--- config.mk ---
export PLATFORM = ihp-sg13g2
export DESIGN_NAME = gpr_wb_sched
export DESIGN_NICKNAME = d
export VERILOG_FILES = /design/src/rtl/gpr_wb_sched.sv
export SDC_FILE = /design/constraint.sdc
export NUM_CORES = 1
export LEC_CHECK = 0
export BUFFER_PORTS_ARGS = -buffer_cell sg13g2_buf_2
export CAP_MARGIN = 5
export CELL_PAD_IN_SITES_DETAIL_PLACEMENT = 0
export CELL_PAD_IN_SITES_GLOBAL_PLACEMENT = 1
export CORE_MARGIN = 35
export CORE_UTILIZATION = 31
export DETAILED_ROUTE_END_ITERATION = 16
export HOLD_SLACK_MARGIN = 0.15
export PLACE_DENSITY = 0.71
export SYNTH_ARGS = -nofsm -noshare
export SYNTH_HDL_FRONTEND = slang
export SYNTH_SLANG_ARGS = --single-unit
--- constraint.sdc ---
create_clock -name clk -period 2.1 [get_ports clk]
set_input_delay 0.105 -clock clk [delete_from_list [all_inputs] [get_ports clk]]
set_output_delay 0.105 -clock clk [all_outputs]
set_load 0.05 [all_outputs]
--- src/rtl/gpr_wb_sched.sv ---
// GPR write-back scheduler: init sweep R[i]=i, then a PERIOD-cycle frame with one round-robin write slot.
// Latency 1 cycle accept->gpr_we; requesters are held off (ready low) outside WR_PHASE and while not granted.
module gpr_wb_sched #(
  parameter int PERIOD       = 6,
  parameter int RD_PHASE     = 2,
  parameter int WR_PHASE     = 5,
  parameter bit INIT_EN      = 1'b1,
  parameter bit ZERO_PROTECT = 1'b1
) (
  input  logic        clk,
  input  logic        reset,
  input  logic        req0_valid,
  input  logic [4:0]  req0_addr,
  input  logic [31:0] req0_data,
  output logic        req0_ready,
  input  logic        req1_valid,
  input  logic [4:0]  req1_addr,
  input  logic [31:0] req1_data,
  output logic        req1_ready,
  output logic        gpr_we,
  output logic [4:0]  gpr_wa,
  output logic [31:0] gpr_wd,
  output logic        rd_strobe,
  output logic [2:0]  phase,
  output logic        init_done
);

  typedef enum logic {S_INIT, S_RUN} state_t;

  localparam logic [2:0] RD_P   = 3'(RD_PHASE);
  localparam logic [2:0] WR_P   = 3'(WR_PHASE);
  localparam logic [2:0] LAST_P = 3'(PERIOD - 1);

  state_t      state, state_nxt;
  logic [4:0]  idx;
  logic        last_grant;
  logic        grant;
  logic        xfer;
  logic [4:0]  win_addr;
  logic [31:0] win_data;

  always_comb begin
    state_nxt  = state;
    grant      = 1'b0;
    req0_ready = 1'b0;
    req1_ready = 1'b0;
    rd_strobe  = 1'b0;
    case (state)
      S_INIT: if (idx == 5'd31) state_nxt = S_RUN;
      S_RUN: begin
        rd_strobe = (phase == RD_P);
        if (req0_valid && req1_valid) grant = ~last_grant;
        else                          grant = req1_valid;
        // ready is masked during reset so an aborted cycle never looks like a handshake
        if (phase == WR_P && !reset) begin
          req0_ready = req0_valid && !grant;
          req1_ready = req1_valid && grant;
        end
      end
      default: state_nxt = S_INIT;
    endcase
    xfer     = req0_ready || req1_ready;
    win_addr = grant ? req1_addr : req0_addr;
    win_data = grant ? req1_data : req0_data;
  end

  always_ff @(posedge clk) begin
    if (reset) state <= INIT_EN ? S_INIT : S_RUN;
    else       state <= state_nxt;
  end

  always_ff @(posedge clk) begin
    if (reset) begin
      idx        <= 5'd0;
      phase      <= 3'd0;
      last_grant <= 1'b1;
      gpr_we     <= 1'b0;
      gpr_wa     <= 5'd0;
      gpr_wd     <= 32'd0;
      init_done  <= !INIT_EN;
    end else if (state == S_INIT) begin
      gpr_we <= 1'b1;
      gpr_wa <= idx;
      gpr_wd <= {27'b0, idx};
      idx    <= idx + 5'd1;
      phase  <= 3'd0;
      if (idx == 5'd31) init_done <= 1'b1;
    end else begin
      phase  <= (phase == LAST_P) ? 3'd0 : phase + 3'd1;
      gpr_we <= 1'b0;
      if (xfer) begin
        last_grant <= grant;
        // R0 is hard-wired: the handshake completes but nothing is written
        if (!(ZERO_PROTECT && win_addr == 5'd0)) begin
          gpr_we <= 1'b1;
          gpr_wa <= win_addr;
          gpr_wd <= win_data;
        end
      end
    end
  end

endmodule

# Yosys cells after proc, flatten, opt, wreduce, memory -nomap -nowiden
# Index checks and enable logic that the tools add are counted.
[totals]
word_cells = 54
inputBits = 78
reg_bits = 49
[classes]
bitwise = 3
eq_ne = 5
n_reduce_logical = 14
addsub = 2
muxes = 21
[ops]
columns = ["op", "n"]
rows = [
  ["5-bit 2-to-1 mux", 7],
  ["32-bit 2-to-1 mux", 1],
  ["1-bit 2-to-1 mux", 13],
  ["2-bit AND reduction", 4],
  ["5-bit by 1-bit adder with 5-bit output (second input constant)", 1],
  ["5-bit == test (second input constant)", 1],
  ["5-bit logical NOT", 1],
  ["1-bit logical AND", 4],
  ["3-bit by 1-bit adder with 3-bit output (second input constant)", 1],
  ["3-bit by 2-bit == test with 1-bit output (second input constant)", 1],
  ["3-bit == test (second input constant)", 1],
  ["1-bit inverter", 3],
  ["3-bit OR reduction", 1],
  ["1-bit logical NOT", 2],
  ["2-bit by 1-bit inequality test with 1-bit output (second input constant)", 1],
  ["2-bit inequality test (second input constant)", 1],
  ["2-bit OR reduction", 1],
  ["1-bit logical OR", 1],
]

# Logic depth before layout (Yosys ltp)
# Gate-level depths: netlist (run 1).
[depth]
depth_word = 10
depth_mapped = 9
depth_no_buf = 5

# Worst setup path after synthesis (run 1)
# OpenSTA, ideal clock, no wires.
[synth_timing]
path_kind = "register -> register"
start = "reg phase[2]"
end = "reg gpr_wa[1]"
period_less_slack_ns = 1.307
path_slack_ns = 0.793
stages_incl_launch_ff = 7
arrival_time_ns = 1.179
setup_ns = 0.129
path_cell_list = "dfrbpq_1 > nand3b_1 > nor3_2 > buf_1 > nand3_1 > a22oi_1 > a21oi_1"
[synth_via]
elab_chain_len = 7
elab_cells_between_ends = 9
cone_classes = "eq/ne (2); mux (4); reduce/logical (3)"
[synth_rtl]
columns = ["item", "line_no", "source"]
rows = [
  ["start, declared", "24", "output logic [2:0] phase,"],
  ["start signal, assigned", "89", "phase <= (phase == LAST_P) ? 3'd0 : phase + 3'd1;"],
  ["3-bit == test *", "55", "if (phase == WR_P && !reset) begin"],
  ["1-bit logical AND *", "55", ""],
  ["1-bit 2-to-1 mux", "55", ""],
  ["1-bit 2-to-1 mux", "48", "case (state)"],
  ["1-bit logical OR *", "62", "xfer = req0_ready || req1_ready;"],
  ["2-bit by 1-bit inequality test with 1-bit output (no source line) *", "n/a", ""],
  ["2-bit AND reduction (no source line) *", "n/a", ""],
  ["end signal, assigned", "83", "gpr_wa <= idx;"],
  ["end signal, assigned", "96", "gpr_wa <= win_addr;"],
  ["end, declared", "21", "output logic [4:0] gpr_wa,"],
]
# Mark *: on every way between the ends. The rest lies on a longest branch, timed or not.
# A chain may end at the register's enable or synchronous reset.

# Worst setup path after layout (run 1)
[layout_timing]
start = "reg state"
end = "reg gpr_wd[8]"
[layout_via]
elab_chain_len = 5
elab_cells_between_ends = 11
cone_classes = "mux (5); bitwise (2); reduce/logical (4)"
[layout_rtl]
columns = ["item", "line_no", "source"]
rows = [
  ["start, declared", "34", "state_t state, state_nxt;"],
  ["start signal, assigned", "68", "if (reset) state <= INIT_EN ? S_INIT : S_RUN;"],
  ["start signal, assigned", "69", "else state <= state_nxt;"],
  ["1-bit 2-to-1 mux", "48", ""],
  ["5-bit 2-to-1 mux", "63", "win_addr = grant ? req1_addr : req0_addr;"],
  ["5-bit logical NOT", "94", "if (!(ZERO_PROTECT && win_addr == 5'd0)) begin"],
  ["1-bit inverter (no source line)", "n/a", ""],
  ["2-bit AND reduction (no source line)", "n/a", ""],
  ["end signal, assigned", "84", "gpr_wd <= {27'b0, idx};"],
  ["end signal, assigned", "97", "gpr_wd <= win_data;"],
  ["end, declared", "22", "output logic [31:0] gpr_wd,"],
]
# Several ways; a longest one is shown, not always the timed one.

==> impl_metrics.csv, run 1 <==
group,metric,value,unit
synthesis,synth.avg_cell_area,16.9,um^2
grt,grt_most_used_layer,"Metal2",
finish,finalNonFillerCells,543,
critical_path,end_kind,"flop",
floorplan,die-area,0.0416,mm^2
critical_path,cpLargestDelayFamily,"buffers and inverters",
synthesis,ys_ff_latch,49,
floorplan,fp.dieH,204,um
placement,port_buffers,122,
power_and_ir_drop,power.density,250,mW/mm^2
power_and_ir_drop,seq_power_share,69.5,%
sta,period_needed,1.88,ns
cts,htree_levels,3,
synthesis,ys_types,33,
grt,metal2_usage,12.3,%
placement,dp_cells,508,
worst_hold_path,min_path_type,"in2reg",
grt,first_global_vias,3131,
power_and_ir_drop,power.share.clock,21.6,%
drt,firstDrtPassIters,4,
floorplan,n_tap_cell,0,
placement,gp_congestion,0.555,
floorplan,num_rows,34,
cts,clk_latency,0.24,ns
cts,cts_sinks,49,
power_and_ir_drop,p_sw,0.310,mW
power_and_ir_drop,peakVddDrop,3.06,mV
grt,use_metal3,8.32,%
drt,vias,3009,
synthesis,yosysWarnings,1,
grt,grt_pass1_wl,23000,um
drt,wl,16500,um
sta,setup-violations-final,0,
floorplan,initial_core_util,32.4,%
finish,n_fill_cell,1078,
sta,fin_skew,0.00907,ns
critical_path,path_cells,"nand2_2 > nor2_2 > buf_1 > buf_1 > mux2_1 > dlygate4sd3_1 > nand3b_1 > a21oi_1",
critical_path,timing_worst_setup_path_type,"reg2reg",
grt,track_usage,5.06,%
cts,clock_path_buffers,2,
placement,dp_hpwl,13600,um
sta,slew_viol_final,0,
drt,wl_per_cell,30.3,um
floorplan,ios,123,
grt,overflow,0,
finish,drive_gt1_share,25.0,%
sta,finalHoldViolations,0,
synthesis,yosysMostFrequentCell,"dfrbpq_1",
power_and_ir_drop,sw_frac_of_total,16.9,%
sta,tightestPinTransition,0.353,ns
critical_path,cpMostUsedCell,"buf_1",
sta,max_slew_margin,85.9,%
synthesis,yosysTopAreaCell,"dfrbpq_1",
cts,cts_tree,"done",
critical_path,cp_max_fo,8,
finish,fin_area,0.00733,mm^2
floorplan,core,0.0171,mm^2
floorplan,die_w,204,um
power_and_ir_drop,comb_power_share,8.9,%
drt,detail-route-antenna-nets,0,
synthesis,synth_top_area_share,43.2,%
power_and_ir_drop,p_int,1.52,mW
job,cap_viol_max_count,0,
critical_path,critPathSlowestCell,"dlygate4sd3_1",
drt,post-route-drc-count,0,
placement,pre_cts_slack,0.501,ns
sta,drv_fanout,0,
finish,area_delta_synth_final,31.9,%
finish,diodes,0,
grt,metal4_usage,0,%
cts,clock_tree.root_cell,"buf_4",
cts,cts_setup_buffers,0,
sta,fin_ws,0.215,ns
sta,fmax,531,MHz
sta,fin_crit_sh,89.7,%
grt,grt_max_degree,9,
critical_path,critPathRequiredTime,2.22,ns
critical_path,cp.arrival,2.00,ns
finish,fin_nets,616,
grt,antenna_found_initial,0,
cts,cts_resized,0,
synthesis,netlist_instances,328,
outcome,status,"finished, final reports clean",
synthesis,synthesis.area,0.00556,mm^2
critical_path,crit_buf_inv,3,
drt,drtIter0Drc,92,
drt,via_per_inst,5.54,
sta,fin_hold_ws,0.170,ns
cts,clkTransAtPathRegs,0.05,ns
power_and_ir_drop,p_leak,646,nW
cts,cts_inserted_buffers,9,
sta,setup_tns,0,ns
synthesis,synthTopCellsByArea,"dfrbpq_1 43%, mux2_1 9.1%, o21ai_1 7.8%",
sta,rsz0062_at_grt,"false",
synthesis,synthFlopType,"dfrbpq_1",
critical_path,slowest_delay,0.38,ns
placement,dpl_cell_area,0.00685,mm^2
critical_path,worstSetupStartpointType,"flop",
synthesis,ys_seq_area_share,43.2,%
synthesis,netlist_top_cells_count,"49 x dfrbpq_1, 48 x o21ai_1, 39 x a21oi_1",
[layer usage]
layer	vias up	part of all wire, %	wire length [um]
Metal1	1608	-	-
Metal2	1365	54	8920
Metal3	36	44	7290
Metal4	0	1.5	243
Metal5	-	0	0
[layout by cell type, fill, tap and decap left out, drive strengths merged]
| cell type | count |
|---|---|
| buf | 171 |
| dfrbpq | 49 |
| tiehi | 49 |
| o21ai | 48 |
| a21oi | 39 |
| nand3b | 29 |
| mux2 | 28 |
| dlygate4sd3 | 19 |
| nand3 | 18 |
| inv | 17 |
| nor2 | 14 |
| nand2 | 10 |
| and3 | 8 |
| or4 | 7 |
| a21o | 6 |
| a221oi | 5 |
| nor3 | 5 |
| nor4 | 4 |
| and2 | 4 |
| nor2b | 3 |
| xor2 | 3 |
| nand4 | 2 |
| or2 | 2 |
| nand2b | 1 |
| a22oi | 1 |
| xnor2 | 1 |
[worst register-to-register path: cells and delay by family, from the launching register on]
family                 cells  stage delay [ns]
AOI/OAI and AO/OA          1             0.06
and+or+nand+nor            3             0.40
muxes                      1             0.21
DFF                        1             0.24
buffers and inverters      3             0.86
[layout make-up]
cell class | instances | area [um^2] | area share (%)
flip-flops and latches | 49 | 2400 | 32.7
tie cells | 49 | 356 | 4.85
multi-input cells | 238 | 2640 | 36.0
clock inverters | 7 | 38.1 | 0.520
repair buffers | 181 | 1710 | 23.3
clock buffers | 9 | 131 | 1.78
inverters | 10 | 54.4 | 0.743
[kinds of logic after synthesis]
family,Yosys count,synth area share [%]
muxes,28,9.14
other,1,0.131
DFF,49,43.2
and+or+nand+nor,107,20.3
xor gates and xnor gates,4,1.04
buffers and inverters,40,9.14
AOI/OAI and AO/OA,99,17.1
[final timing paths]
| path | start | end | slack (ns) | depth (start not counted) |
|---|---|---|---|---|
| worst min-delay path | req0_data[28] | gpr_wd[28] | 0.17 | 4 |
| worst max-delay path | state | gpr_wd[8] | 0.22 | 8 |
| worst max register to register | state | gpr_wd[8] | 0.22 | 8 |
| worst min register to register | init_done | init_done | 0.29 | 2 |
[registers in the layout, indices dropped and copies added (netlist names)]
register    flops
state           1
gpr_wa          5
idx             5
gpr_we          1
phase           3
init_done       1
last_grant      1
gpr_wd         32
[stage by stage]
step | utilization [%] | total power [mW]
4_1_cts | 41.1 | 1.83
6_report | 42.7 | 1.83
5_1_grt | 42.7 | 1.90
2_1_floorplan | - | 1.37
3_3_place_gp | 39.9 | 1.43
3_5_place_dp | 39.9 | 1.43
[repair_timing]
item	CTS	global route
hold buffers	2	17
endpoints found under the hold margin	1	10
endpoints found under the setup margin	0	0
[power groups by stage]
stage          Sequential (mW)  Combinational [mW]  Clock [mW]
3_5_place_dp              1.29               0.140           0
3_3_place_gp              1.29               0.140           0
5_1_grt                   1.27               0.178       0.448
4_1_cts                   1.27               0.143       0.410
2_1_floorplan             1.30              0.0671           0
6_report                  1.27               0.164       0.396
Power figures use the tool's default switching activity.
==> run 2: changes to the inputs <==
Settings changed: PLACE_DENSITY 0.71 to 0.78.
==> impl_metrics.csv, run 2 (synthesized netlist as in run 1, its figures left out) <==
group,metric,value,unit
outcome,status,"finished, final reports clean",
grt,overflow,0,
grt,antenna_found_initial,0,
sta,fin_ws,0.244,ns
finish,drive_gt1_share,24.8,%
sta,max_slew_margin,87.8,%
finish,largest_reg_flops,32,
finish,top_regs,"gpr_wd: 32 flops, gpr_wa: 5 flops, idx: 5 flops",
cts,htree_levels,3,
sta,drv_fanout,0,
grt,first_global_vias,3072,
critical_path,cpMostUsedCell,"buf_1",
floorplan,n_tap_cell,0,
critical_path,end_kind,"flop",
sta,period_needed,1.86,ns
critical_path,r2r_start,"state",
drt,vias,2936,
sta,tightestPinTransition,0.307,ns
cts,cts_tree,"done",
finish,final_common_cell,"buf_2",
floorplan,die-area,0.0416,mm^2
placement,pre_cts_slack,0.528,ns
cts,clkTransAtPathRegs,0.05,ns
placement,port_buffers,122,
drt,detail-route-antenna-nets,0,
sta,setup_tns,0,ns
grt,grt_max_degree,9,
job,cap_viol_max_count,0,
sta,slew_viol_final,0,
floorplan,ios,123,
critical_path,critPathRequiredTime,2.23,ns
finish,layout_common_cells,"122 x buf_2, 49 x dfrbpq_1, 49 x tiehi, 48 x o21ai_1, 43 x buf_1",
sta,rsz0062_at_grt,"false",
drt,wl,15900,um
floorplan,fp.dieH,204,um
floorplan,core,0.0171,mm^2
critical_path,worstSetupEndpoint,"gpr_wd[22]",
power_and_ir_drop,peakVddDrop,2.58,mV
drt,via_per_inst,5.40,
sta,setup-violations-final,0,
finish,area_delta_synth_final,31.7,%
floorplan,num_rows,34,
cts,cts_inserted_buffers,9,
critical_path,cp_max_fo,8,
sta,fin_hold_ws,0.162,ns
drt,wl_per_cell,29.3,um
drt,firstDrtPassIters,4,
critical_path,r2r_end,"gpr_wd[22]",
cts,clk_latency,0.24,ns
sta,fin_skew,0.00701,ns
cts,cts_sinks,49,
drt,drtIter0Drc,131,
placement,dp_hpwl,13300,um
finish,diodes,0,
critical_path,path_cells,"nand2_2 > nor2_2 > buf_1 > buf_1 > mux2_1 > dlygate4sd3_1 > nand3b_1 > a21oi_1",
grt,track_usage,4.94,%
sta,finalHoldViolations,0,
floorplan,initial_core_util,32.4,%
critical_path,worst-r2r-cell-count,8,
sta,fmax,539,MHz
placement,gp_congestion,0.553,
finish,top_register,"gpr_wd",
cts,cts_resized,0,
critical_path,slowest_delay,0.39,ns
cts,clock_tree.root_cell,"buf_4",
critical_path,critPathLaunch,"state",
sta,fin_crit_sh,88.4,%
power_and_ir_drop,power.density,250,mW/mm^2
power_and_ir_drop,p_leak,639,nW
worst_hold_path,min_path_type,"in2reg",
finish,n_fill_cell,1116,
critical_path,r2r_setup_slack,0.24,ns
critical_path,timing_worst_setup_path_type,"reg2reg",
drt,post-route-drc-count,0,
critical_path,critPathSlowestCell,"dlygate4sd3_1",
finish,fin_nets,617,
critical_path,cp.arrival,1.98,ns
critical_path,worstSetupStartpointType,"flop",
floorplan,die_w,204,um
cts,clock_path_buffers,2,
grt,grt_pass1_wl,22600,um
power_and_ir_drop,total_power,1.83,mW
-- run 2: changes by cell type in the layout (fill, tap and decap cells not counted), sizes merged --
cell / change
buf: +3
dlygate4sd3: -2
-- run 2: what timing repair did --
| action | CTS | global route |
|---|---|---|
| endpoints found under the hold margin | 5 | 6 |
| hold buffers | 6 | 11 |
| setup buffers | 0 | 0 |
-- run 2: area by class of cell --
class | instances | area [um^2] | share of cell area, %
sequential | 49 | 2400 | 32.8
inverter | 10 | 54.4 | 0.744
multi-input combinational | 238 | 2640 | 36.1
clock inverter | 7 | 38.1 | 0.521
timing repair buffer | 182 | 1700 | 23.2
clock buffer | 9 | 131 | 1.79
tie | 49 | 356 | 4.86
-- run 2: power by group --
group	internal [mW]	switching [mW]	total, mW
clock	0.168	0.224	0.392
combinational	0.0859	0.0752	0.161
sequential	1.27	0.00750	1.27
total	1.52	0.306	1.83
-- run 2: metal layers --
layer   vias up  global-route usage, %  wire length, um
Metal3       42                   7.91             6900
Metal2     1283                   12.3             8810
Metal5        -                      0                7
Metal4        2                      0              224
Metal1     1609                      -                -
-- run 2: worst min path at each step --
stage / from / endpoint / slack (ns) / cells past startpoint
2_1_floorplan: req0_valid / last_grant / 0.30 / 3
3_3_place_gp: init_done / init_done / 0.28 / 2
3_5_place_dp: reset / state / 0.29 / 2
4_1_cts: req0_data[18] / gpr_wd[18] / 0.15 / 4
5_1_grt: req0_data[28] / gpr_wd[28] / 0.15 / 4
6_report: req0_data[23] / gpr_wd[23] / 0.16 / 4
-- run 2: through the flow --
| stage | std cells | cell area (um^2) | util, % |
|---|---|---|---|
| after floorplan | 376 | 5910 | - |
| after global placement | 511 | 6870 | 40.1 |
| after detailed placement | 511 | 6870 | 40.1 |
| after CTS | 533 | 7140 | 41.6 |
| after global routing | 544 | 7320 | 42.7 |
| final | 544 | 7320 | 42.7 |
-- run 2: worst max-delay path: cells and delay by family, from the launching register on --
kind | cells | cell delay, ns
mux | 1 | 0.21
simple gates | 3 | 0.35
flops | 1 | 0.26
buf+inv | 3 | 0.86
compound gates | 1 | 0.06
==> run 3: changes to the inputs <==
Settings changed: CORE_UTILIZATION 31 to 43, PLACE_DENSITY 0.78 to 0.95.
==> impl_metrics.csv, run 3 (synthesized netlist as in run 1, its figures left out) <==
group,metric,value,unit
outcome,status,"finished, final reports clean",
placement,port_buffers,122,
drt,detail-route-antenna-nets,0,
power_and_ir_drop,power.share.clock,21.0,%
drt,post-route-drc-count,0,
placement,gp_congestion,0.571,
cts,clock_tree.root_cell,"buf_4",
grt,grt_max_degree,9,
finish,top_register,"gpr_wd",
sta,fin_ws,0.448,ns
cts,cts_sinks,49,
sta,fin_crit_sh,78.7,%
sta,tightestPinTransition,0.292,ns
finish,diodes,0,
finish,area_delta_synth_final,26.8,%
grt,track_usage,5.77,%
cts,clk_latency,0.23,ns
critical_path,cp.arrival,1.76,ns
cts,cts_resized,0,
finish,final_common_cell,"buf_2",
power_and_ir_drop,p_sw,0.290,mW
drt,wl_per_cell,29.0,um
power_and_ir_drop,peakVddDrop,3.85,mV
floorplan,initial_core_util,44.8,%
sta,period_needed,1.65,ns
sta,slew_viol_final,0,
cts,clock_path_buffers,2,
critical_path,r2r_setup_slack,0.45,ns
sta,drv_fanout,0,
finish,largest_reg_flops,32,
sta,rsz0062_at_grt,"false",
power_and_ir_drop,comb_power_share,8.0,%
critical_path,worstSetupStartpointType,"flop",
cts,htree_levels,3,
floorplan,core,0.0124,mm^2
grt,antenna_found_initial,0,
power_and_ir_drop,power.density,255,mW/mm^2
floorplan,die_w,184,um
floorplan,ios,123,
sta,setup-violations-final,0,
drt,vias,2963,
critical_path,end_kind,"flop",
worst_hold_path,min_path_type,"in2reg",
sta,finalHoldViolations,0,
cts,hold_buffers,0,
drt,via_per_inst,5.64,
critical_path,timing_worst_setup_path_type,"reg2reg",
finish,layout_common_cells,"125 x buf_2, 49 x dfrbpq_1, 49 x tiehi, 48 x o21ai_1, 39 x a21oi_1",
floorplan,fp.dieH,184,um
critical_path,critPathRequiredTime,2.21,ns
sta,max_slew_margin,88.4,%
sta,setup_tns,0,ns
power_and_ir_drop,p_leak,367,nW
power_and_ir_drop,total_power,1.80,mW
drt,wl,15200,um
power_and_ir_drop,sw_frac_of_total,16.1,%
grt,first_global_vias,2929,
grt,overflow,0,
cts,cts_inserted_buffers,9,
floorplan,die-area,0.0337,mm^2
floorplan,num_rows,29,
placement,pre_cts_slack,0.514,ns
critical_path,cp_max_fo,8,
sta,fmax,605,MHz
drt,firstDrtPassIters,4,
sta,fin_hold_ws,0.170,ns
worst_hold_path,hold_path_depth,4,
drt,drtIter0Drc,164,
floorplan,n_tap_cell,0,
finish,top_regs,"gpr_wd: 32 flops, gpr_wa: 5 flops, idx: 5 flops",
power_and_ir_drop,p_int,1.51,mW
finish,fin_nets,598,
cts,clkTransAtPathRegs,0.05,ns
finish,drive_gt1_share,26.3,%
placement,dp_hpwl,13000,um
sta,fin_skew,0.00585,ns
cts,cts_setup_buffers,0,
cts,cts_tree,"done",
grt,grt_pass1_wl,21500,um
power_and_ir_drop,seq_power_share,70.9,%
job,cap_viol_max_count,0,
critical_path,worst-r2r-cell-count,7,
-- run 3: cell count changes in the layout (fill, tap and decap cells not counted), sizes merged --
cell and delta:
buf -4, dlygate4sd3 -15
-- run 3: final cells by class --
type	instances	area [um^2]
timing repair buffer	163	1430
inverter	10	54.4
fill	704	5370
clock inverter	7	38.1
multi-input combinational	238	2640
sequential	49	2400
clock buffer	9	131
tie	49	356
-- run 3: worst max-delay path: stages, from the launching register on --
cell	delay, ns
dfrbpq_1	0.25
nand2_2	0.16
nor2_2	0.19
buf_1	0.24
mux2_1	0.20
dlygate4sd3_1	0.38
nand3b_1	0.05
a21oi_1	0.06
-- run 3: power by group through the flow --
stage,Clock [mW],Sequential [mW],Combinational [mW]
6_report,0.378,1.28,0.144
3_5_place_dp,0,1.29,0.140
2_1_floorplan,0,1.30,0.0671
4_1_cts,0.390,1.27,0.140
3_3_place_gp,0,1.29,0.137
5_1_grt,0.423,1.27,0.157
-- run 3: through the flow --
step | utilization (%) | area, um^2 | std cells
after global routing | 56.8 | 7050 | 525
after floorplan | - | 5910 | 376
after CTS | 56.5 | 7020 | 523
final | 56.8 | 7050 | 525
after global placement | 55.1 | 6850 | 507
after detailed placement | 55.1 | 6850 | 507
-- run 3: worst paths after layout --
path                       from         end
hold / removal    req0_data[12]  gpr_wd[12]
setup reg to reg          state  gpr_wd[24]
hold reg to reg       init_done   init_done
setup / recovery          state  gpr_wd[24]
-- run 3: routing by layer --
layer	wire, um	vias up	part of all wire (%)	global-route usage, %
Metal1	-	1569	-	-
Metal2	7640	1316	50	14.2
Metal3	6960	78	46	9.37
Metal4	618	0	4.1	0
Metal5	0	-	0	0
